<file path="src/rtl/lc3b_types.sv">
// Shared LC-3b types for the branch target buffer and its update path.
package lc3b_types;

    typedef logic [15:0] lc3b_word;
    typedef logic [2:0]  lc3b_index;
    typedef logic [11:0] lc3b_btb_tag;

    typedef struct packed {
        lc3b_word pc;
        lc3b_word target;
        logic     taken;
    } btb_upd_t;

    typedef enum logic [1:0] {
        ST_IDLE  = 2'd0,
        ST_READ  = 2'd1,
        ST_WRITE = 2'd2
    } btb_upd_state_e;

    function automatic logic [1:0] way_onehot(input logic way);
        return way ? 2'b10 : 2'b01;
    endfunction

endpackage

</file>
<file path="src/rtl/btb_upd_fifo.sv">
// Update queue between branch resolution and the BTB write port.
// Head entry is visible combinationally so the controller can index the arrays.
module btb_upd_fifo
    import lc3b_types::*;
#(
    parameter int  DEPTH = 4,
    localparam int AW    = (DEPTH > 1) ? $clog2(DEPTH) : 1,
    localparam int CW    = AW + 1
) (
    input  logic          clk,
    input  logic          rst,
    input  logic          push,
    input  btb_upd_t      din,
    input  logic          pop,
    output btb_upd_t      head,
    output logic [CW-1:0] count,
    output logic          empty,
    output logic          full
);

    btb_upd_t      mem [DEPTH];
    logic [AW-1:0] wr_ptr_q, wr_ptr_d;
    logic [AW-1:0] rd_ptr_q, rd_ptr_d;
    logic [CW-1:0] count_q, count_d;
    logic          push_ok;
    logic          pop_ok;

    assign empty   = (count_q == '0);
    assign full    = (count_q == CW'(DEPTH));
    assign count   = count_q;
    assign head    = mem[rd_ptr_q];
    assign push_ok = push && !full;
    assign pop_ok  = pop && !empty;

    // Power-of-two depth, so pointer overflow is the wrap.
    always_comb begin
        wr_ptr_d = wr_ptr_q;
        rd_ptr_d = rd_ptr_q;
        count_d  = count_q;
        if (push_ok) begin
            wr_ptr_d = wr_ptr_q + AW'(1);
        end
        if (pop_ok) begin
            rd_ptr_d = rd_ptr_q + AW'(1);
        end
        unique case ({push_ok, pop_ok})
            2'b10:   count_d = count_q + CW'(1);
            2'b01:   count_d = count_q - CW'(1);
            default: count_d = count_q;
        endcase
    end

    always_ff @(posedge clk or posedge rst) begin
        if (rst) begin
            wr_ptr_q <= '0;
            rd_ptr_q <= '0;
            count_q  <= '0;
        end else begin
            wr_ptr_q <= wr_ptr_d;
            rd_ptr_q <= rd_ptr_d;
            count_q  <= count_d;
        end
    end

    always_ff @(posedge clk) begin
        if (push_ok) begin
            mem[wr_ptr_q] <= din;
        end
    end

endmodule

</file>
<file path="src/rtl/btb_update_ctrl.sv">
// Queues resolved branches and applies them to a 2-way BTB via READ/WRITE passes.
// Build option BTB_INVALIDATE_EN: a not-taken hit clears the hit way instead of only touching LRU.
module btb_update_ctrl
    import lc3b_types::*;
#(
    parameter int DEPTH = 4
) (
    input  logic        clk,
    input  logic        rst,
    input  logic        upd_valid,
    output logic        upd_ready,
    input  lc3b_word    upd_pc,
    input  lc3b_word    upd_target,
    input  logic        upd_taken,
    output lc3b_index   btb_index,
    input  lc3b_btb_tag tag0,
    input  lc3b_btb_tag tag1,
    input  logic        valid0,
    input  logic        valid1,
    input  logic        lru_in,
    output logic        lru_write,
    output logic        lru_out,
    output logic [1:0]  way_write,
    output lc3b_btb_tag tag_out,
    output lc3b_word    target_out,
    output logic        valid_out,
    output logic        busy
);

    localparam int AW = (DEPTH > 1) ? $clog2(DEPTH) : 1;
    localparam int CW = AW + 1;

    btb_upd_state_e state_q, state_d;
    btb_upd_t       head;
    btb_upd_t       din;
    logic [CW-1:0]  fifo_count;
    logic           fifo_empty;
    logic           fifo_full;
    logic           push;
    logic           pop;

    lc3b_btb_tag    tag0_q, tag1_q;
    logic [1:0]     valid_q;
    logic           lru_q;

    lc3b_index      head_index;
    lc3b_btb_tag    head_tag;
    logic           pc_lsb_unused;
    logic [1:0]     hit_vec;
    logic           hit;
    logic           hit_way;
    logic           victim_way;

    // rst gates ready directly so nothing is accepted while reset is held.
    assign upd_ready = !rst && !fifo_full;
    assign push      = upd_valid && upd_ready;
    assign pop       = (state_q == ST_WRITE);
    assign busy      = (state_q != ST_IDLE) || !fifo_empty;
    assign din       = '{pc: upd_pc, target: upd_target, taken: upd_taken};

    btb_upd_fifo #(.DEPTH(DEPTH)) u_fifo (
        .clk   (clk),
        .rst   (rst),
        .push  (push),
        .din   (din),
        .pop   (pop),
        .head  (head),
        .count (fifo_count),
        .empty (fifo_empty),
        .full  (fifo_full)
    );

    assign head_index    = head.pc[3:1];
    assign head_tag      = head.pc[15:4];
    assign pc_lsb_unused = head.pc[0];

    always_ff @(posedge clk or posedge rst) begin
        if (rst) begin
            state_q <= ST_IDLE;
        end else begin
            state_q <= state_d;
        end
    end

    // Array read data is only trustworthy at the end of READ; hold it for WRITE.
    always_ff @(posedge clk or posedge rst) begin
        if (rst) begin
            tag0_q  <= '0;
            tag1_q  <= '0;
            valid_q <= '0;
            lru_q   <= 1'b0;
        end else if (state_q == ST_READ) begin
            tag0_q  <= tag0;
            tag1_q  <= tag1;
            valid_q <= {valid1, valid0};
            lru_q   <= lru_in;
        end
    end

    // Going straight back to READ when more work is queued keeps two cycles per update.
    always_comb begin
        state_d = state_q;
        unique case (state_q)
            ST_IDLE:  if (!fifo_empty) state_d = ST_READ;
            ST_READ:  state_d = ST_WRITE;
            ST_WRITE: state_d = ((fifo_count > CW'(1)) || push) ? ST_READ : ST_IDLE;
            default:  state_d = ST_IDLE;
        endcase
    end

    assign hit_vec    = {valid_q[1] && (tag1_q == head_tag), valid_q[0] && (tag0_q == head_tag)};
    assign hit        = |hit_vec;
    assign hit_way    = !hit_vec[0];
    assign victim_way = !valid_q[0] ? 1'b0 : (!valid_q[1] ? 1'b1 : lru_q);

    always_comb begin
        way_write  = '0;
        lru_write  = 1'b0;
        lru_out    = 1'b0;
        tag_out    = '0;
        target_out = '0;
        valid_out  = 1'b0;
        btb_index  = (state_q == ST_IDLE) ? '0 : head_index;
        if (state_q == ST_WRITE) begin
            if (hit) begin
                if (head.taken) begin
                    way_write  = way_onehot(hit_way);
                    tag_out    = head_tag;
                    target_out = head.target;
                    valid_out  = 1'b1;
                    lru_write  = 1'b1;
                    lru_out    = ~hit_way;
                end else begin
`ifdef BTB_INVALIDATE_EN
                    way_write  = way_onehot(hit_way);
                    tag_out    = head_tag;
                    target_out = head.target;
                    valid_out  = 1'b0;
                    lru_write  = 1'b1;
                    lru_out    = hit_way;
`else
                    lru_write  = 1'b1;
                    lru_out    = ~hit_way;
`endif
                end
            end else if (head.taken) begin
                way_write  = way_onehot(victim_way);
                tag_out    = head_tag;
                target_out = head.target;
                valid_out  = 1'b1;
                lru_write  = 1'b1;
                lru_out    = ~victim_way;
            end
        end
    end

endmodule

</file>
<file path="config.mk">
export PLATFORM = asap7
export DESIGN_NAME = btb_update_ctrl
export DESIGN_NICKNAME = d
export VERILOG_FILES = /design/src/rtl/lc3b_types.sv /design/src/rtl/btb_upd_fifo.sv /design/src/rtl/btb_update_ctrl.sv
export SDC_FILE = /design/constraint.sdc
export NUM_CORES = 1
export LEC_CHECK = 0
export BUFFER_PORTS_ARGS = -buffer_cell BUFx4_ASAP7_75t_R
export CAP_MARGIN = 5
export CORE_ASPECT_RATIO = 1.25
export CORE_MARGIN = 0.75
export CORE_UTILIZATION = 50
export CORNER = BC
export CTS_BUF_LIST = BUFx16f_ASAP7_75t_R
export CTS_CLUSTER_DIAMETER = 15
export DETAILED_ROUTE_END_ITERATION = 7
export PLACE_DENSITY = 0.81
export SETUP_SLACK_MARGIN = 15.0
export SYNTH_ARGS = -nofsm -noshare
export SYNTH_HDL_FRONTEND = slang
export SYNTH_HIERARCHICAL = 1
export SYNTH_MINIMUM_KEEP_SIZE = 0
export SYNTH_SLANG_ARGS = --single-unit
</file>
<file path="constraint.sdc">
# times in ps, capacitances in fF
create_clock -name clk -period 290 [get_ports clk]
set_input_delay 29 -clock clk [delete_from_list [all_inputs] [get_ports clk]]
set_output_delay 29 -clock clk [all_outputs]
set_load 3 [all_outputs]
</file>
<file path="asap7_excerpts/config.mk">
# From asap7/config.mk (excerpt)
# A value set with ?= is a default, which the design's own settings replace.
export DONT_USE_CELLS          = *x1p*_ASAP7* *xp*_ASAP7*
export DONT_USE_CELLS          += SDF* ICG*
export MIN_ROUTING_LAYER       ?= M2
export MIN_CLK_ROUTING_LAYER   ?= M4
export MAX_ROUTING_LAYER       ?= M7
</file>
<file path="asap7_excerpts/tech.lef">
# From asap7/lef/asap7_tech_1x_201209.lef (excerpt)
LAYER M2
  TYPE ROUTING ;
  DIRECTION HORIZONTAL ;
  WIDTH 0.018 ;
  PITCH 0.045 0.036 ;
END M2
LAYER M3
  TYPE ROUTING ;
  DIRECTION VERTICAL ;
  PITCH 0.036 ;
  WIDTH 0.018 ;
END M3
LAYER M4
  TYPE ROUTING ;
  DIRECTION HORIZONTAL ;
  PITCH 0.048 ;
  WIDTH 0.024 ;
END M4
LAYER M5
  TYPE ROUTING ;
  DIRECTION VERTICAL ;
  PITCH 0.048 ;
  WIDTH 0.024 ;
END M5
LAYER M6
  TYPE ROUTING ;
  DIRECTION HORIZONTAL ;
  PITCH 0.064 ;
  WIDTH 0.032 ;
END M6
LAYER M7
  TYPE ROUTING ;
  DIRECTION VERTICAL ;
  PITCH 0.064 ;
  WIDTH 0.032 ;
  TYPE ROUTING ;
  DIRECTION VERTICAL ;
END M7
# From asap7/lef/asap7sc7p5t_28_R_1x_220121a.lef (excerpt)
SITE asap7sc7p5t
  CLASS CORE ;
  SIZE 0.054 BY 0.270 ;
END asap7sc7p5t
</file>
<file path="asap7_excerpts/setRC.tcl">
# From asap7/setRC.tcl (excerpt)
# Resistance in kohm and capacitance in fF, per um of wire. Final timing uses extracted values instead.
set_layer_rc -layer M2 -resistance 4.62311E-02 -capacitance 1.84542E-01
set_layer_rc -layer M3 -resistance 3.63251E-02 -capacitance 1.53955E-01
set_layer_rc -layer M4 -resistance 2.03083E-02 -capacitance 1.89434E-01
set_layer_rc -layer M5 -resistance 1.93005E-02 -capacitance 1.71593E-01
set_layer_rc -layer M6 -resistance 1.18619E-02 -capacitance 1.76146E-01
set_layer_rc -layer M7 -resistance 1.25311E-02 -capacitance 1.47030E-01
set_wire_rc -signal -resistance 3.23151E-02 -capacitance 1.73323E-01
set_wire_rc -clock -resistance 5.13971E-02 -capacitance 1.44549E-01
</file>
<file path="asap7_excerpts/cells.lib">
/* Excerpt of the cell library that the flow read, with its values unchanged. Cells: for some kinds
   of gate, the type with the most total area after synthesis (run 1). Some cells of the worst setup
   path after synthesis (run 1) are included. Some of that path's arcs have their delay table, in
   full. Where several tables fit an arc's edges, the slowest sets its delay; tables that set no
   delay on this path are left out. The other tables are samples, cut to their first index points.
   Units and nominal conditions, the same in each file, are given once. Everything else is left out.
   */
/* asap7/lib/NLDM/asap7sc7p5t_AO_RVT_FF_nldm_211120.lib.gz */
library (asap7sc7p5t_AO_RVT_FF_nldm_211120) {
  delay_model : table_lookup;
  capacitive_load_unit (1,ff);
  leakage_power_unit : "1pW";
  time_unit : "1ps";
  voltage_unit : "1V";
  nom_temperature : 0;
  nom_voltage : 0.77;
  operating_conditions (PVT_0P77V_0C) {
    process : 1;
    temperature : 0;
    voltage : 0.77;
  }
  lu_table_template (delay_template_7x7_x1) {
    variable_1 : input_net_transition;
    variable_2 : total_output_net_capacitance;
  }
  power_lut_template (power_template_7x7_x1) {
    variable_1 : input_transition_time;
    variable_2 : total_output_net_capacitance;
  }
  cell (AO21x1_ASAP7_75t_R) {
    area : 0.08748;
    leakage_power () {
      value : 82.0151;
    }
    pin (Y) {
      direction : output;
      function : "(A1 * A2) + (B)";
      max_capacitance : 46.08;
      timing () {
        related_pin : "B";
        timing_sense : positive_unate;
        timing_type : combinational;
        when : "(!A1 * A2)";
        cell_fall (delay_template_7x7_x1) {
          index_1 ("5, 10, 20, 40, 80, 160, 320");
          index_2 ("0.72, 1.44, 2.88, 5.76, 11.52, 23.04, 46.08");
          values ( \
            "14.9859, 17.1689, 20.9613, 27.8794, 41.2786, 67.9014, 121.083", \
            "16.1007, 18.2854, 22.0666, 28.9953, 42.4014, 69.0261, 122.209", \
            "18.1893, 20.3957, 24.1997, 31.1317, 44.5267, 71.1549, 124.335", \
            "21.4145, 23.7052, 27.5874, 34.5734, 48.0512, 74.688, 127.859", \
            "26.231, 28.6314, 32.6428, 39.769, 53.2913, 80.0352, 133.199", \
            "33.7709, 36.3984, 40.5847, 47.8101, 61.3779, 88.0961, 141.433", \
            "45.2899, 48.1824, 52.787, 60.49, 74.245, 101.124, 154.347" \
          );
        }
      }
      internal_power () {
        related_pin : "B";
        when : "(!A1 * !A2)";
        rise_power (power_template_7x7_x1) {
          index_1 ("5, 10, 20");
          index_2 ("0.72, 1.44, 2.88");
          values ( \
            "0.124563, 0.130423, 0.135505", \
            "0.118582, 0.123404, 0.128664", \
            "0.11508, 0.119451, 0.125006" \
          );
        }
      }
    }
    pin (A1) {
      direction : input;
      capacitance : 0.620008;
      rise_capacitance : 0.620008;
      fall_capacitance : 0.611597;
    }
    pin (A2) {
      direction : input;
      capacitance : 0.634173;
      rise_capacitance : 0.634173;
      fall_capacitance : 0.634001;
    }
    pin (B) {
      direction : input;
      capacitance : 0.634463;
      rise_capacitance : 0.626818;
      fall_capacitance : 0.634463;
    }
  }
}
/* asap7/lib/NLDM/asap7sc7p5t_SIMPLE_RVT_FF_nldm_211120.lib.gz */
library (asap7sc7p5t_SIMPLE_RVT_FF_nldm_250407) {
  lu_table_template (delay_template_7x7) {
    variable_1 : input_net_transition;
    variable_2 : total_output_net_capacitance;
  }
  cell (NOR2x1_ASAP7_75t_R) {
    area : 0.08748;
    cell_leakage_power : 45.8729;
    leakage_power () {
      value : 45.8729;
    }
    pin (Y) {
      direction : output;
      function : "(!A * !B)";
      max_capacitance : 46.08;
    }
    pin (A) {
      direction : input;
      capacitance : 1.08944;
      rise_capacitance : 1.05275;
      fall_capacitance : 1.08944;
    }
    pin (B) {
      direction : input;
      capacitance : 1.10419;
      rise_capacitance : 1.10419;
      fall_capacitance : 1.10223;
    }
  }
  cell (OR5x1_ASAP7_75t_R) {
    area : 0.11664;
    pin (Y) {
      direction : output;
      function : "(A) + (B) + (C) + (D) + (E)";
      max_capacitance : 46.08;
      timing () {
        related_pin : "D";
        timing_sense : positive_unate;
        timing_type : combinational;
        cell_fall (delay_template_7x7) {
          index_1 ("5, 10, 20, 40, 80, 160, 320");
          index_2 ("0.72, 1.44, 2.88, 5.76, 11.52, 23.04, 46.08");
          values ( \
            "31.0154, 34.1902, 39.3472, 47.8413, 62.5728, 89.858, 143.277", \
            "31.9488, 35.1254, 40.2692, 48.7728, 63.4906, 90.7866, 144.206", \
            "33.6021, 36.7786, 41.9195, 50.4247, 65.15, 92.4509, 145.871", \
            "36.3921, 39.5975, 44.7668, 53.2798, 68.0244, 95.3381, 148.739", \
            "40.2084, 43.5131, 48.8743, 57.6098, 72.5667, 99.9795, 153.383", \
            "46.3699, 49.8347, 55.3851, 64.3203, 79.5006, 107.21, 160.851", \
            "57.3596, 61.1592, 67.1435, 76.5934, 92.1576, 120.086, 173.673" \
          );
        }
      }
    }
    pin (A) {
      direction : input;
      capacitance : 0.56734;
      rise_capacitance : 0.56734;
      fall_capacitance : 0.565436;
    }
    pin (B) {
      direction : input;
      capacitance : 0.522478;
      rise_capacitance : 0.511084;
      fall_capacitance : 0.522478;
    }
    pin (C) {
      direction : input;
      capacitance : 0.520474;
      rise_capacitance : 0.508527;
      fall_capacitance : 0.520474;
    }
    pin (D) {
      direction : input;
      capacitance : 0.52088;
      rise_capacitance : 0.508005;
      fall_capacitance : 0.52088;
    }
    pin (E) {
      direction : input;
      capacitance : 0.561649;
      rise_capacitance : 0.547954;
      fall_capacitance : 0.561649;
    }
  }
  cell (XNOR2x1_ASAP7_75t_R) {
    area : 0.17496;
    pin (Y) {
      direction : output;
      function : "(A * B) + (!A * !B)";
      max_capacitance : 46.08;
      timing () {
        related_pin : "B";
        timing_sense : positive_unate;
        timing_type : combinational;
        when : "A";
        cell_fall (delay_template_7x7) {
          index_1 ("5, 10, 20, 40, 80, 160, 320");
          index_2 ("0.72, 1.44, 2.88, 5.76, 11.52, 23.04, 46.08");
          values ( \
            "12.7984, 14.541, 17.7088, 23.6464, 35.2547, 58.2376, 104.11", \
            "14.4769, 16.2106, 19.374, 25.3237, 36.9455, 59.9355, 105.808", \
            "17.4439, 19.1772, 22.3421, 28.3124, 39.9252, 62.9411, 108.824", \
            "21.6984, 23.4853, 26.6843, 32.6886, 44.311, 67.3414, 113.256", \
            "27.6138, 29.4802, 32.7527, 38.7506, 50.395, 73.4259, 119.31", \
            "35.854, 37.8868, 41.3263, 47.4095, 58.9865, 81.9792, 127.911", \
            "47.7367, 50.0179, 53.7534, 59.998, 71.5407, 94.4728, 140.307" \
          );
        }
      }
    }
    pin (A) {
      direction : input;
      capacitance : 1.68122;
      rise_capacitance : 1.63658;
      fall_capacitance : 1.68122;
    }
    pin (B) {
      direction : input;
      capacitance : 1.69924;
      rise_capacitance : 1.68495;
      fall_capacitance : 1.69924;
    }
  }
}
/* asap7/lib/NLDM/asap7sc7p5t_SEQ_RVT_FF_nldm_220123.lib */
library (asap7sc7p5t_SEQ_RVT_FF_nldm_220123) {
  power_lut_template (passive_power_template_7x1) {
    variable_1 : input_transition_time;
  }
  cell (DFFHQNx1_ASAP7_75t_R) {
    area : 0.2916;
    leakage_power () {
      value : 150.698;
    }
    pin (QN) {
      direction : output;
      function : "IQN";
      max_capacitance : 46.08;
    }
    pin (CLK) {
      direction : input;
      capacitance : 0.52201;
      rise_capacitance : 0.517449;
      fall_capacitance : 0.52201;
      internal_power () {
        when : "(!D * !QN)";
        fall_power (passive_power_template_7x1) {
          index_1 ("5, 10, 20");
          values ( \
            "0.729938, 0.724046, 0.718802" \
          );
        }
      }
    }
    pin (D) {
      direction : input;
      capacitance : 0.62135;
      rise_capacitance : 0.62135;
      fall_capacitance : 0.619256;
    }
    ff (IQN,IQNN) {
      clocked_on : "CLK";
      next_state : "!D";
    }
  }
}
</file>
**Word-level counts from Yosys, hierarchy flattened**

Memories as Yosys holds them, arrays and structs flattened.
Index checks and enable logic that the tools add are counted.

- Bitwise logic cells: 1
- Div/mod/pow operators: 0
- Multipliers: 0
- Order comparisons: 1
- Muxes and demuxes: 26
- Shifts and indexed selects: 0
- Add/sub/neg operators: 4
- Reduce and logical (&&, ||, !) cells: 16
- Equal/unequal tests: 8

Operators by type and width:

| kind | number |
|---|---|
| 16-bit two-way mux | 2 |
| 12-bit == test | 2 |
| 12-bit two-way mux | 2 |
| 2-bit two-way mux | 7 |
| 1-bit two-way mux | 12 |
| 1-bit logical AND | 6 |
| 2-bit one-hot mux with 3 select lines | 1 |
| 3-bit one-hot mux with 2 select lines | 1 |
| 2-bit by 1-bit adder with 2-bit output (second input constant) | 2 |
| 2-bit by 1-bit == test with 1-bit output (second input constant) | 2 |
| 2-bit == test (second input constant) | 2 |
| 2-bit nonzero test | 2 |
| 3-bit by 1-bit adder with 3-bit output (second input constant) | 1 |
| 3-bit == test (second input constant) | 1 |
| 3-bit by 1-bit > comparator with 1-bit output (second input constant) | 1 |
| 1-bit zero test | 3 |
| 3-bit zero test | 1 |
| 3-bit two-way mux | 1 |
| 3-bit by 1-bit subtractor with 3-bit output (second input constant) | 1 |
| 2-bit zero test | 1 |
| 1-bit logical OR | 2 |
| 2-bit inequality test (second input constant) | 1 |
| 2-bit OR reduction | 1 |
| 1-bit NOT | 1 |

- Bits in latches: 0
- Register bits: 36
- Memory bits (read-only): 0
- Output and inout bits: 38
- Memories kept: 1
- RAM bits: 132
- Input port bits: 63

Memory list:

| name | depth | width | read ports | clocked after Yosys merged registers in | wr ports | line | text |
|---|---|---|---|---|---|---|---|
| u_fifo.mem | 4 | 33 | 1 | 0 | 1 | btb_upd_fifo.sv:21 | `btb_upd_t mem [DEPTH];` |

**Longest topological paths before layout**

Gate-level depths: netlist (run 1).

- Depth in word-level cells: 7
- Depth in mapped cells: 10
- Depth with buffers taken out: 8

**By module**

Netlist (run 1), hierarchy kept.

Modules (own cells, without submodules):

| module | cells each | sequential area each (um2) | area each (um2) | times used |
|---|---|---|---|---|
| btb_upd_fifo | 728 | 41.145 | 92.860 | 1 |
| btb_update_ctrl | 205 | 10.993 | 29.437 | 1 |

**Worst setup path before layout (run 1)**

OpenSTA, ideal clock, no wires.

- Path type: register to output
- Start point: register u_fifo.rd_ptr_q[0]
- End point: output port lru_out
- Arrival: 256.3 ps
- Stages on the path, launching flop included: 11
- Buffers on the path: 4
- Path slack: 4.7 ps
- Path through: DFFASRHQNx1 > BUFx2 > BUFx3 > BUFx2 > OA211x2 > AO21x1 > BUFx6f > XNOR2x1 > OR5x1 > OR3x1 > AO32x1

RTL lines:

| item | line | text |
|---|---|---|
| start, declared | btb_upd_fifo.sv:23 | `logic [AW-1:0] rd_ptr_q, rd_ptr_d;` |
| start signal, assigned | btb_upd_fifo.sv:60 | `rd_ptr_q <= rd_ptr_d;` |
| end, declared | btb_update_ctrl.sv:22 | `output logic lru_out,` |

**Use of the excerpt's cells after synthesis (run 1)**

Cells by type:

| library cell | number | area of all instances (um2) |
|---|---|---|
| DFFHQNx1 | 132 | 38.491 |
| AO21x1 | 119 | 10.410 |
| NOR2x1 | 105 | 9.185 |
| XNOR2x1 | 1 | 0.175 |
| OR5x1 | 1 | 0.117 |
| other types (32) | 575 | 63.919 |
| total | 933 | 122.297 |

**Worst setup path after synthesis (run 1), arc by arc**

OpenSTA, ideal clock, no wires.

- Path type: register to output
- Clock arrival at the launching flip-flop: 0.0 ps

Arcs:

| library cell | timing arc | edge in and out | slew at the input (ps) | fanout | load capacitance (fF) | arc delay (ps) |
|---|---|---|---|---|---|---|
| DFFASRHQNx1 | CLK to QN | rise to fall | 0.0 | 1 | 0.58 | 34.2 |
| BUFx2 | A to Y | fall to fall | 13.4 | 8 | 4.73 | 20.8 |
| BUFx3 | A to Y | fall to fall | 14.9 | 10 | 7.64 | 21.2 |
| BUFx2 | A to Y | fall to fall | 15.9 | 10 | 5.75 | 22.9 |
| OA211x2 | A1 to Y | fall to fall | 17.3 | 1 | 0.63 | 23.4 |
| AO21x1 | B to Y | fall to fall | 9.2 | 1 | 1.33 | 17.8 |
| BUFx6f | A to Y | fall to fall | 10.2 | 7 | 6.85 | 15.6 |
| XNOR2x1 | B to Y | fall to fall | 9.2 | 1 | 0.52 | 13.7 |
| OR5x1 | D to Y | fall to fall | 9.7 | 2 | 1.80 | 36.4 |
| OR3x1 | C to Y | fall to fall | 17.2 | 1 | 0.51 | 21.1 |
| AO32x1 | A3 to Y | fall to fall | 7.6 | 1 | 3.00 | 29.3 |

- Arrival: 256.3 ps
- Required time: 261.0 ps
- Path slack: 4.7 ps

==> results.txt, run 1 <==
----------------------------------------------------
[Drt]
  Via density per instance ... about 6.7
  Routed vias ... 8124
  WL M2 ... ~900 um
  Sum of M4 wire segment lengths after detailed routing ... 197 um
  Detailed Route WL ... approximately 2300 um
  Routed wire length per instance ... 1.92 um
  Antenna Violating Nets Remaining ... 0
  First drt pass iteration count ... 4
  Top Layer Used ... M5
  Detailed-routed wire length on M3 ... ~1200 um
  Violation count after the first detailed-route iteration ... around 190
  DR DRC count ... 0

[Setup path]
  WS Path Type ... reg2out
  CP Capture Type ... primary output
  Crit path launch type ... flip-flop
  Max stage delay on crit path ... 58 ps
  Crit path max fanout ... 8
  Worst-path cell with the longest stage delay ... DFFASRHQNx1_ASAP7_75t_R
  Required arrival time at the worst endpoint ... ~260 ps
  Arrival time of the worst setup path ... roughly 320 ps
  Crit path max-delay family ... simple AND/OR/NAND/NOR gates
  Critical path buffers and inverters ... 3
  Critical path cell sequence ... BUFx10 -> BUFx12f -> NAND2x2 -> OA21x2 -> AO21x2 -> XNOR2x2 -> OR5x1 -> OR3x1 -> AO32x1 -> BUFx4f

[Placed design]
  Final estimated routing congestion in global placement ... slightly below 0.6
  Number of cells after detailed placement ... approximately 1100
  Instance area after placement ... 132 sq um
  HPWL after DPL ... approximately 1500 um
  Buffers on Ports ... 99
  Post-place setup slack ... -8.86 ps

[STA]
  Count of final setup violators ... 33
  Fin. Hold Viols ... 0
  Post-layout minimum cycle time ... between 300 and 400 ps
  Final setup TNS ... -609 ps
  Worst max-slew margin expressed relative to the limit ... roughly two fifths
  Setup repair after global routing missed its margin ... true
  Fmax ... 2.89 GHz
  Worst path setup slack after routing ... -56.5 ps
  Tightest Pin Transition ... roughly 190 ps
  Max Transition Viols Final ... 0
  Worst clock skew on the final layout ... about 4.6 ps
  Period utilization ... 119%

[Finish]
  Number of filler cells placed in the layout ... approximately 1100
  Count of placed standard cells in the final layout, fillers left out ... 1216
  Count of antenna diodes in the layout ... 0
  Share of layout cells above drive strength 1 ... between 40 and 50%
  Flip-flop and latch area ... between 50 and 60 sq um
  Area growth, synth to finish ... 22.7%
  Nets ... between 1000 and 1500
  Area occupied by multi-input gates ... between 60 and 70 sq um
  Final non-filler cell area ... 147 sq um

[Status]
  Violated checks ... setup timing
  Status ... finished with violations

[Die]
  Area of the core region ... 235 sq um
  Width of the die ... between 15 and 20 um
  Initial standard-cell utilization of the core ... ~51%
  Number of standard-cell rows in the floorplan ... 63
  Die height ... approximately 19 um
  Total die area ... ~290 sq um
  Number of I/O pins ... ~100

[Min path]
  Hold WC Path Type ... in2reg

[Synthesis]
  Count of synthesis-stage warnings from yosys ... 33
  Avg Cell Area, Syn ... 0.131 sq um
  Area of the mapped netlist ... roughly 120 sq um
  Cells after Synth ... just over 900

[Power and ir drop]
  Total power draw ... between 6000 and 7000 uW
  Maximum VDD drop ... 13.7 mV
  Cell Pwr Density ... between 40000 and 50000 nW/um^2
  Net load switching power ... approximately 2100 uW
  Sw Share ... between 30% and 40%
  Combinational group share of total power ... 51.9%
  P_leak ... ~0.095 uW
  Fraction of power consumed by sequential logic ... 32.7%
  Design internal power ... between 4000 and 5000 uW
  Clock group share of total power ... 15.3%

[Global routing]
  Pin count of the biggest net entering global routing ... 47
  Final global-route overflow total ... 0
  Wire length of the first global-routing pass ... approximately 3700 um
  Via count of the first global-routing pass ... between 7000 and 8000
  GRT Util Overall ... roughly a tenth

[CTS]
  Clock transition at the registers of the reported paths ... 10 ps
  TritonCTS Buffers ... 17
  Worst-Skew Late Latency ... 47 ps
  Clock tree root driver cell ... BUFx16f_ASAP7_75t_R
  Clock tree from TritonCTS ... built
  Number of buffers on the longest clock path ... 2
  Number of levels the H-tree was split into ... 4
  Total number of clock tree sinks ... roughly 160

[Run]
  Maximum capacitance violations ... 0

----------------------------------------------------
==> area by class of cell <==
type / instances / share of cell area (%)
multi-input cells: 601 / 41.3
flip-flops and latches: 164 / 34.7
repair buffers: 176 / 13.4
clock buffers: 17 / 3.71
well taps: 126 / 2.50
inverters: 81 / 2.44
tie cells: 36 / 1.07
clock inverters: 15 / 0.883
==> cells in the final DEF (no fill, tap or decap), types with 2 or more instances in the layout <==
cell                     count
OR4x1_ASAP7_75t_R            2
XNOR2x2_ASAP7_75t_R         14
AND2x4_ASAP7_75t_R          28
INVx5_ASAP7_75t_R            2
BUFx4f_ASAP7_75t_R           4
TIEHIx1_ASAP7_75t_R         36
OAI21x1_ASAP7_75t_R          2
OR3x1_ASAP7_75t_R            5
OR2x2_ASAP7_75t_R            4
BUFx6f_ASAP7_75t_R          45
INVx2_ASAP7_75t_R            3
OA211x2_ASAP7_75t_R         38
BUFx3_ASAP7_75t_R           25
NOR3x1_ASAP7_75t_R           2
BUFx16f_ASAP7_75t_R         17
INVx3_ASAP7_75t_R            4
NAND2x2_ASAP7_75t_R          5
INVx4_ASAP7_75t_R            3
AND2x2_ASAP7_75t_R           7
OA21x2_ASAP7_75t_R          62
BUFx12f_ASAP7_75t_R          5
BUFx2_ASAP7_75t_R           29
NOR2x1_ASAP7_75t_R         102
BUFx4_ASAP7_75t_R           67
AO21x1_ASAP7_75t_R         107
OA31x2_ASAP7_75t_R           2
XOR2x2_ASAP7_75t_R          18
AO21x2_ASAP7_75t_R          56
DFFHQNx1_ASAP7_75t_R       128
NAND2x1_ASAP7_75t_R         91
INVx1_ASAP7_75t_R           83
AND5x1_ASAP7_75t_R           2
AND4x1_ASAP7_75t_R           6
AND3x1_ASAP7_75t_R          39
OA22x2_ASAP7_75t_R           2
DFFASRHQNx1_ASAP7_75t_R     36
==> per-layer routing <==
| metal | up-vias | GRT usage (%) |
|---|---|---|
| M6 | 0 | 0 |
| M2 | 4371 | 22.5 |
| M5 | 0 | 2.87 |
| M4 | 73 | 3.25 |
| M7 | - | 0 |
| M1 | 3287 | - |
| M3 | 393 | 20.4 |
==> through the flow <==
step	hold WS [ps]	util [%]
floorplan	26.4	-
global placement	44.2	56.2
detailed placement	44.6	56.2
CTS	0.132	61.7
global route	0.202	62.5
finish	0.948	62.5
==> final timing paths <==
path                                      to  cells after the start                from  slack, ps
max                                  lru_out                     10  u_fifo/rd_ptr_q[0]        -56
min                        u_fifo/mem[3][28]                      2          upd_pc[11]        0.9
max reg2reg                u_fifo/mem[2][18]                      9     u_fifo/count[0]         30
min reg2reg                 u_fifo/mem[1][1]                      2    u_fifo/mem[1][1]         45
max in group asynchronous          tag1_q[5]                      3                 rst        209
min in group asynchronous    u_fifo/count[2]                      3                 rst         10
==> registers in the layout, indices dropped and copies added, names as in the netlist <==
| signal | count |
|---|---|
| lru_q | 1 |
| state_q | 2 |
| tag0_q | 12 |
| tag1_q | 12 |
| u_fifo/count | 3 |
| u_fifo/mem | 128 |
| u_fifo/rd_ptr_q | 2 |
| u_fifo/wr_ptr_q | 2 |
| valid_q | 2 |
==> power by group through the flow <==
| stage | registers [uW] | logic (uW) | clock network (uW) |
|---|---|---|---|
| finish | 2010 | 3190 | 940 |
| global route | 2030 | 3300 | 973 |
| CTS | 2010 | 3110 | 944 |
| detailed placement | 2020 | 2900 | 0 |
| global placement | 2020 | 2870 | 0 |
| floorplan | 1970 | 2580 | 0 |
==> repair_timing <==
item,in CTS,in global routing
setup endpoints to repair,33,36
hold buffers,21,8
pin swaps,18,14
endpoints found under the hold margin,33,10
setup buffers,7,3
resized for setup,111,19
cloned,6,0
(Power assumes the default switching activity.)
==> inputs of run 2 (changes only) <==
--- a/config.mk
+++ b/config.mk
@@ -7,14 +7,16 @@
 export LEC_CHECK = 0
 export BUFFER_PORTS_ARGS = -buffer_cell BUFx4_ASAP7_75t_R
 export CAP_MARGIN = 5
+export CELL_PAD_IN_SITES_DETAIL_PLACEMENT = 0
+export CELL_PAD_IN_SITES_GLOBAL_PLACEMENT = 1
 export CORE_ASPECT_RATIO = 1.25
 export CORE_MARGIN = 0.75
-export CORE_UTILIZATION = 50
+export CORE_UTILIZATION = 47
 export CORNER = BC
 export CTS_BUF_LIST = BUFx16f_ASAP7_75t_R
 export CTS_CLUSTER_DIAMETER = 15
 export DETAILED_ROUTE_END_ITERATION = 7
-export PLACE_DENSITY = 0.81
+export PLACE_DENSITY = 0.91
 export SETUP_SLACK_MARGIN = 15.0
 export SYNTH_ARGS = -nofsm -noshare
 export SYNTH_HDL_FRONTEND = slang
==> run 2 against run 1 <==
Against the previous run:
- the run still ends with setup timing unresolved
- wire length is 0.17% higher
- global-route usage decreased by 0.72 points
- register-to-register slack got worse by 3 ps
- die area rose by 5.8%
- final cell count increased by 2.3%
- sequential power about the same
- power up 0.92%
- clock power increased by 16%
- non-clock buffer count up 23
- via count increased by 1.4%
- fmax rose by 3.0%
- first-iteration DRC count grew 14%
==> results.txt, run 2 (synthesis results as in run 1) <==
----------------------------------------------------
[STA]
  Count of final setup violators ... 33 (unchanged)
  Worst max-slew margin expressed relative to the limit ... 41.3% (was 41.8%)
  Final setup TNS ... -1286 ps (was -609 ps)
  Max Transition Viols Final ... 0 (unchanged)
  Setup repair after global routing missed its margin ... true (unchanged)
  Tightest Pin Transition ... 188 ps (was 186 ps)
  Fin. Hold Viols ... 0 (unchanged)
  Post-layout minimum cycle time ... 336 ps (was 346 ps)
  Worst clock skew on the final layout ... 5.25 ps (was 4.65 ps)
  Fmax ... 2.97 GHz (was 2.89 GHz)
  Worst path setup slack after routing ... -46.4 ps (was -56.5 ps)
  Period utilization ... 116% (was 119%)

[Drt]
  Antenna Violating Nets Remaining ... 0 (unchanged)
  Routed vias ... 8235 (was 8124)
  Routed wire length per instance ... 1.88 um (was 1.92 um)
  First drt pass iteration count ... 3 (was 4)
  Violation count after the first detailed-route iteration ... 212 (was 186)
  Detailed Route WL ... 2340 um (was 2330 um)
  DR DRC count ... 0 (unchanged)
  Via density per instance ... 6.62 (was 6.68)

[Placed design]
  Final estimated routing congestion in global placement ... 0.557 (was 0.580)
  Instance area after placement ... 132 sq um (about the same)
  Buffers on Ports ... 99 (unchanged)
  Number of cells after detailed placement ... 1141 (was 1139)
  HPWL after DPL ... 1530 um (was 1520 um)

[Setup path]
  Reg-to-reg critical path endpoint ... u_fifo/mem[2][19] (was u_fifo/mem[2][18])
  Crit path max fanout ... 8 (unchanged)
  Crit path max-delay family ... compound AO/OA/AOI/OAI gates (was simple AND/OR/NAND/NOR gates)
  CP Capture Type ... primary output (unchanged)
  Critical path cell sequence ... BUFx6f -> BUFx12f -> NAND2x1 -> OA211x2 -> AO21x2 -> XNOR2x2 -> OR5x1 -> OR3x1 -> AO32x1 -> BUFx4f (was BUFx10 -> BUFx12f -> NAND2x2 -> OA21x2 -> AO21x2 -> XNOR2x2 -> OR5x1 -> OR3x1 -> AO32x1 -> BUFx4f)
  Required arrival time at the worst endpoint ... 261 ps (about the same)
  Critical path buffers and inverters ... 3 (unchanged)
  Worst-path cell with the longest stage delay ... DFFASRHQNx1_ASAP7_75t_R (unchanged)
  Max stage delay on crit path ... 44 ps (was 58 ps)
  Worst reg-to-reg path cell count ... 9 (unchanged)
  Crit path launch type ... flip-flop (unchanged)
  Arrival time of the worst setup path ... 307 ps (was 317 ps)
  WS Path Type ... reg2out (unchanged)
  Slack of the worst reg-to-reg path ... 28 ps (was 30 ps)
  RR Startpoint ... u_fifo/count[0] (unchanged)

[Status]
  Violated checks ... setup timing (unchanged)
  Status ... finished with violations (unchanged)

[Finish]
  Largest registers in the final layout ... u_fifo/mem (128), tag0_q (12), tag1_q (12) (unchanged)
  Core Util, Final ... 59.1% (was 62.5%)
  Flip-flop and latch area ... 51.0 sq um (unchanged)
  Most common cell after layout, fill and taps aside ... DFFHQNx1_ASAP7_75t_R (unchanged)
  Number of flip-flops under the largest register name ... 128 (unchanged)
  Largest register by flop count ... u_fifo/mem (unchanged)
  Nets ... 1164 (was 1140)
  Share of layout cells above drive strength 1 ... 42.5% (was 40.7%)
  Count of placed standard cells in the final layout, fillers left out ... 1244 (was 1216)
  Count of antenna diodes in the layout ... 0 (unchanged)
  Number of filler cells placed in the layout ... 1248 (was 1132)
  Area growth, synth to finish ... 23.3% (was 22.7%)
  Area occupied by multi-input gates ... 59.5 sq um (was 60.8 sq um)
  Final non-filler cell area ... 148 sq um (was 147 sq um)
  Commonest cells after routing, fill and taps aside ... 128 x DFFHQNx1_ASAP7_75t_R, 105 x AO21x1_ASAP7_75t_R, 102 x NOR2x1_ASAP7_75t_R (was 128 x DFFHQNx1_ASAP7_75t_R, 107 x AO21x1_ASAP7_75t_R, 102 x NOR2x1_ASAP7_75t_R)

[Die]
  Area of the core region ... 250 sq um (was 235 sq um)
  Die height ... 19.4 um (was 18.8 um)
  Number of I/O pins ... 101 (unchanged)
  Number of standard-cell rows in the floorplan ... 65 (was 63)
  Width of the die ... 15.8 um (was 15.3 um)
  Initial standard-cell utilization of the core ... 47.9% (was 51.0%)
  Total die area ... 305 sq um (was 289 sq um)

[Global routing]
  Via count of the first global-routing pass ... 7521 (was 7704)
  GRT Util Overall ... 9.31% (was 10.0%)
  Pin count of the biggest net entering global routing ... 47 (unchanged)
  Wire length of the first global-routing pass ... 3620 um (was 3670 um)
  Final global-route overflow total ... 0 (unchanged)

[CTS]
  TritonCTS Buffers ... 17 (unchanged)
  Number of buffers on the longest clock path ... 2 (unchanged)
  Clock tree from TritonCTS ... built (unchanged)
  Clock tree root driver cell ... BUFx16f_ASAP7_75t_R (unchanged)
  Worst-Skew Late Latency ... 47 ps (about the same)
  Number of levels the H-tree was split into ... 4 (unchanged)
  Total number of clock tree sinks ... 164 (unchanged)
  Clock transition at the registers of the reported paths ... 10 ps (about the same)

[Min path]
  Hold WC Path Type ... in2reg (unchanged)
  Sink of the worst hold path ... tag0_q[8] (was u_fifo/mem[3][28])
  Hold Crit Start ... tag0[8] (was upd_pc[11])
  Number of cells on the worst hold path ... 2 (unchanged)

[Power and ir drop]
  Maximum VDD drop ... 12.7 mV (was 13.7 mV)
  Cell Pwr Density ... 41900 nW/um^2 (was 41700 nW/um^2)
  P_leak ... 0.0927 uW (was 0.0946 uW)

[Run]
  Maximum capacitance violations ... 0 (unchanged)

----------------------------------------------------
[run 2: cell types whose count changed in the layout (fill, tap and decap cells not counted), sizes merged]
cell   change
BUF       +27
INV        -4
NAND2      +1
[run 2: power by group]
part	total [uW]	switching (uW)	internal, uW	leakage, uW
Combinational	3120	1310	1800	0.0608
Clock	1090	409	684	0.00766
Sequential	1980	346	1640	0.0242
[run 2: stage by stage]
| stage | total power (uW) | setup slack [ps] | hold slack, ps |
|---|---|---|---|
| global route | 6380 | -55.3 | 0.0629 |
| floorplan | 4550 | 15.0 | 26.4 |
| global placement | 4870 | -0.962 | 44.5 |
| CTS | 6080 | -45.1 | 0.339 |
| detailed placement | 4890 | -2.35 | 44.3 |
| finish | 6190 | -46.4 | 3.51 |
[run 2: worst register-to-register path: cells and delay by family, from the launching register on]
| kind | cells | stage delay [ps] |
|---|---|---|
| buffers and inverters | 1 | 27 |
| DFF | 1 | 60 |
| and+or+nand+nor | 6 | 117 |
| AOI/OAI and AO/OA | 2 | 53 |
[run 2: cell type report]
cell class                      instances  area share [%]
Tie cell                               36            1.07
Clock inverter                         11           0.819
Timing Repair Buffer                  199            13.8
Sequential cell                       164            34.5
Tap cell                              130            2.56
Multi-Input combinational cell        602            40.2
Inverter                               81            2.42
Clock buffer                           21            4.56
[run 2: worst max path at each step]
stage | end | from | cells after the start | slack, ps
detailed placement | lru_out | u_fifo/rd_ptr_q[0] | 10 | -2
global placement | lru_out | u_fifo/rd_ptr_q[0] | 10 | -1
finish | lru_out | u_fifo/rd_ptr_q[0] | 10 | -46
CTS | lru_out | u_fifo/rd_ptr_q[0] | 10 | -45
floorplan | lru_out | u_fifo/rd_ptr_q[0] | 10 | 15
global route | lru_out | u_fifo/rd_ptr_q[0] | 10 | -55
[run 2: timing repair]
action                                  CTS  global route
cloned                                    4             6
endpoints found under the setup margin   33            62
hold buffers                             34            18
endpoints found under the hold margin    58            40
resized for setup                        22            38
pin swaps                                10             5
setup buffers                             3             6
[run 2: routing by layer]
layer	routed length, um	vias to the layer above	GRT usage, %
M7	0	-	0
M6	0	0	0
M5	58	0	2.36
M4	171	65	2.35
M3	1190	374	19.6
M2	921	4461	20.9
M1	-	3335	-
==> inputs of run 3 (changes only) <==
==> constraint.sdc (replaced) <==
# times in ps, capacitances in fF
create_clock -name clk -period 380 [get_ports clk]
set_input_delay 38 -clock clk [delete_from_list [all_inputs] [get_ports clk]]
set_output_delay 38 -clock clk [all_outputs]
set_load 3 [all_outputs]
==> run 3 against run 2 <==
Against the previous run:
- the run now ends clean
- clock power decreased by 33%
- clock skew increased by 1.2 ps
- wire length decreased by 5.9%
- flip-flop and latch count unchanged
- count of clock-buffer cells in the layout decreased by 3
- via count decreased by 4.6%
- critical path type unchanged
==> results.txt, run 3 (synthesis results as in run 1) <==
----------------------------------------------------
[Drt]
  Routed wire length per instance ... 1.88 um (about the same)
  Detailed Route WL ... 2200 um (was 2340 um)
  Via density per instance ... 6.73 (was 6.62)
  First drt pass iteration count ... 5 (was 3)
  DR DRC count ... 0 (unchanged)
  Routed vias ... 7855 (was 8235)
  Violation count after the first detailed-route iteration ... 222 (was 212)
  Antenna Violating Nets Remaining ... 0 (unchanged)

[Placed design]
  Buffers on Ports ... 99 (unchanged)
  Final estimated routing congestion in global placement ... 0.565 (was 0.557)
  HPWL after DPL ... 1510 um (was 1530 um)
  Instance area after placement ... 131 sq um (was 132 sq um)
  Number of cells after detailed placement ... 1134 (was 1141)

[Global routing]
  GRT Util Overall ... 8.97% (was 9.31%)
  Pin count of the biggest net entering global routing ... 52 (was 47)
  Via count of the first global-routing pass ... 7356 (was 7521)
  Final global-route overflow total ... 0 (unchanged)
  Wire length of the first global-routing pass ... 3480 um (was 3620 um)

[CTS]
  Worst-Skew Late Latency ... 48 ps (was 47 ps)
  Total number of clock tree sinks ... 164 (unchanged)
  Clock transition at the registers of the reported paths ... 10 ps (about the same)
  Number of gates given a new drive strength after cts ... 0 (was 22)
  Clock tree from TritonCTS ... built (unchanged)
  TritonCTS Buffers ... 17 (unchanged)
  Number of levels the H-tree was split into ... 4 (unchanged)
  Number of buffers on the longest clock path ... 2 (unchanged)
  Clock tree root driver cell ... BUFx16f_ASAP7_75t_R (unchanged)

[Finish]
  Count of placed standard cells in the final layout, fillers left out ... 1167 (was 1244)
  Largest register by flop count ... u_fifo/mem (unchanged)
  Area growth, synth to finish ... 15.3% (was 23.3%)
  Area occupied by multi-input gates ... 58.9 sq um (was 59.5 sq um)
  Most common cell after layout, fill and taps aside ... DFFHQNx1_ASAP7_75t_R (unchanged)
  Flip-flop and latch area ... 51.0 sq um (unchanged)
  Nets ... 1089 (was 1164)
  Count of antenna diodes in the layout ... 0 (unchanged)
  Number of flip-flops under the largest register name ... 128 (unchanged)
  Commonest cells after routing, fill and taps aside ... 128 x DFFHQNx1_ASAP7_75t_R, 116 x AO21x1_ASAP7_75t_R, 102 x NOR2x1_ASAP7_75t_R (was 128 x DFFHQNx1_ASAP7_75t_R, 105 x AO21x1_ASAP7_75t_R, 102 x NOR2x1_ASAP7_75t_R)
  Share of layout cells above drive strength 1 ... 36.5% (was 42.5%)
  Number of filler cells placed in the layout ... 1272 (was 1248)
  Largest registers in the final layout ... u_fifo/mem (128), tag0_q (12), tag1_q (12) (unchanged)
  Final non-filler cell area ... 138 sq um (was 148 sq um)

[Die]
  Area of the core region ... 250 sq um (unchanged)
  Initial standard-cell utilization of the core ... 47.9% (unchanged)
  Total die area ... 305 sq um (unchanged)
  Die height ... 19.4 um (unchanged)
  Number of I/O pins ... 101 (unchanged)
  Width of the die ... 15.8 um (unchanged)
  Number of standard-cell rows in the floorplan ... 65 (unchanged)

[STA]
  Worst max-slew margin expressed relative to the limit ... 41.2% (was 41.3%)
  Fin. Hold Viols ... 0 (unchanged)
  Post-layout minimum cycle time ... 354 ps
  Max Transition Viols Final ... 0 (unchanged)
  Worst clock skew on the final layout ... 6.49 ps (was 5.25 ps)
  Setup repair after global routing missed its margin ... false (was true)
  Tightest Pin Transition ... 188 ps (about the same)
  Final setup TNS ... 0 ps (was -1286 ps)
  Period utilization ... roughly 93%
  Count of final setup violators ... 0 (was 33)
  Fmax ... roughly 2.8 GHz

[Setup path]
  CP Capture Type ... primary output (unchanged)
  Critical Path End ... lru_out (unchanged)
  Reg-to-reg critical path endpoint ... u_fifo/mem[0][2] (was u_fifo/mem[2][19])
  Worst reg-to-reg path cell count ... 9 (unchanged)
  Required arrival time at the worst endpoint ... 342 ps (was 261 ps)
  Arrival time of the worst setup path ... 316 ps (was 307 ps)
  Crit path launch type ... flip-flop (unchanged)
  Worst-path cell with the longest stage delay ... DFFASRHQNx1_ASAP7_75t_R (unchanged)
  Max stage delay on crit path ... 42 ps (was 44 ps)
  Slack of the worst reg-to-reg path ... 91 ps (was 28 ps)
  WS Path Type ... reg2out (unchanged)
  Setup crit start ... u_fifo/rd_ptr_q[0] (unchanged)
  Crit path max-delay family ... compound AO/OA/AOI/OAI gates (unchanged)
  Crit path max fanout ... 8 (unchanged)
  Critical path buffers and inverters ... 3 (unchanged)
  Count of cell instances traversed by the critical path ... 10 (unchanged)
  Critical path cell sequence ... BUFx6f -> BUFx3 -> NAND2x1 -> OA211x2 -> AO21x1 -> XNOR2x1 -> OR5x1 -> OR3x1 -> AO32x1 -> BUFx4 (was BUFx6f -> BUFx12f -> NAND2x1 -> OA211x2 -> AO21x2 -> XNOR2x2 -> OR5x1 -> OR3x1 -> AO32x1 -> BUFx4f)
  RR Startpoint ... u_fifo/count[0] (unchanged)

[Status]
  Status ... completed (was finished with violations)

[Power and ir drop]
  Maximum VDD drop ... 10.2 mV (was 12.7 mV)
  P_leak ... 0.0842 uW (was 0.0927 uW)
  Cell Pwr Density ... 32100 nW/um^2 (was 41900 nW/um^2)

[Run]
  Maximum capacitance violations ... 0 (unchanged)

[Min path]
  Hold WC Path Type ... in2reg (unchanged)
  Number of cells on the worst hold path ... 2 (unchanged)

----------------------------------------------------
run 3: metrics by stage:
| step | setup WS [ps] | hold slack [ps] | utilization [%] | power, uW |
|---|---|---|---|---|
| after CTS | 26.2 | 5.78 | 55.2 | 4440 |
| final | 25.7 | 3.54 | 55.2 | 4430 |
| after floorplan | 85.7 | 35.4 | - | 3470 |
| after global routing | 19.3 | 0.684 | 55.2 | 4570 |
| after detailed placement | 45.6 | 44.5 | 52.5 | 3700 |
| after global placement | 44.9 | 44.4 | 52.5 | 3680 |
run 3: timing repair:
action / in CTS / in global routing
hold buffers: 0 / 0
setup buffers: 3 / 0
hold endpoints to repair: 0 / 0
setup endpoints to repair: 21 / 0
run 3: worst reg2reg max path, delay by kind of cell (launching register included):
family | cells | stage delay (ps)
and+or+nand+nor | 6 | 113
DFF | 1 | 60
buffers and inverters | 1 | 37
AOI/OAI and AO/OA | 2 | 74
run 3: where the power goes:
| group | switching (uW) | internal [uW] | total [uW] |
|---|---|---|---|
| logic | 943 | 1240 | 2180 |
| clock network | 280 | 446 | 726 |
| registers | 269 | 1250 | 1520 |
| total | 1490 | 2940 | 4430 |
run 3: metal layers:
metal	vias to the layer above	wire length [um]	GRT usage, %
M1	3183	-	-
M2	4219	864	20.2
M3	379	1080	18.3
M4	72	182	2.41
M5	2	72	2.81
M6	0	0	0
M7	-	0	0
run 3: cell type report:
class	count	share of cell area (%)
Timing Repair Buffer	125	9.26
Clock buffer	18	4.18
Tap cell	130	2.74
Tie cell	36	1.14
Inverter	81	2.56
Multi-Input combinational cell	601	42.6
Sequential cell	164	36.9
Clock inverter	12	0.591
run 3: worst min-delay path by stage:
stage | slack (ps) | to | startpoint
CTS | 6 | tag1_q[0] | tag1[0]
finish | 4 | tag1_q[10] | tag1[10]
floorplan | 35 | u_fifo/count[0] | rst
detailed placement | 45 | u_fifo/mem[1][2] | u_fifo/mem[1][2]
global placement | 44 | u_fifo/mem[1][0] | u_fifo/mem[1][0]
global route | 0.7 | tag1_q[11] | tag1[11]
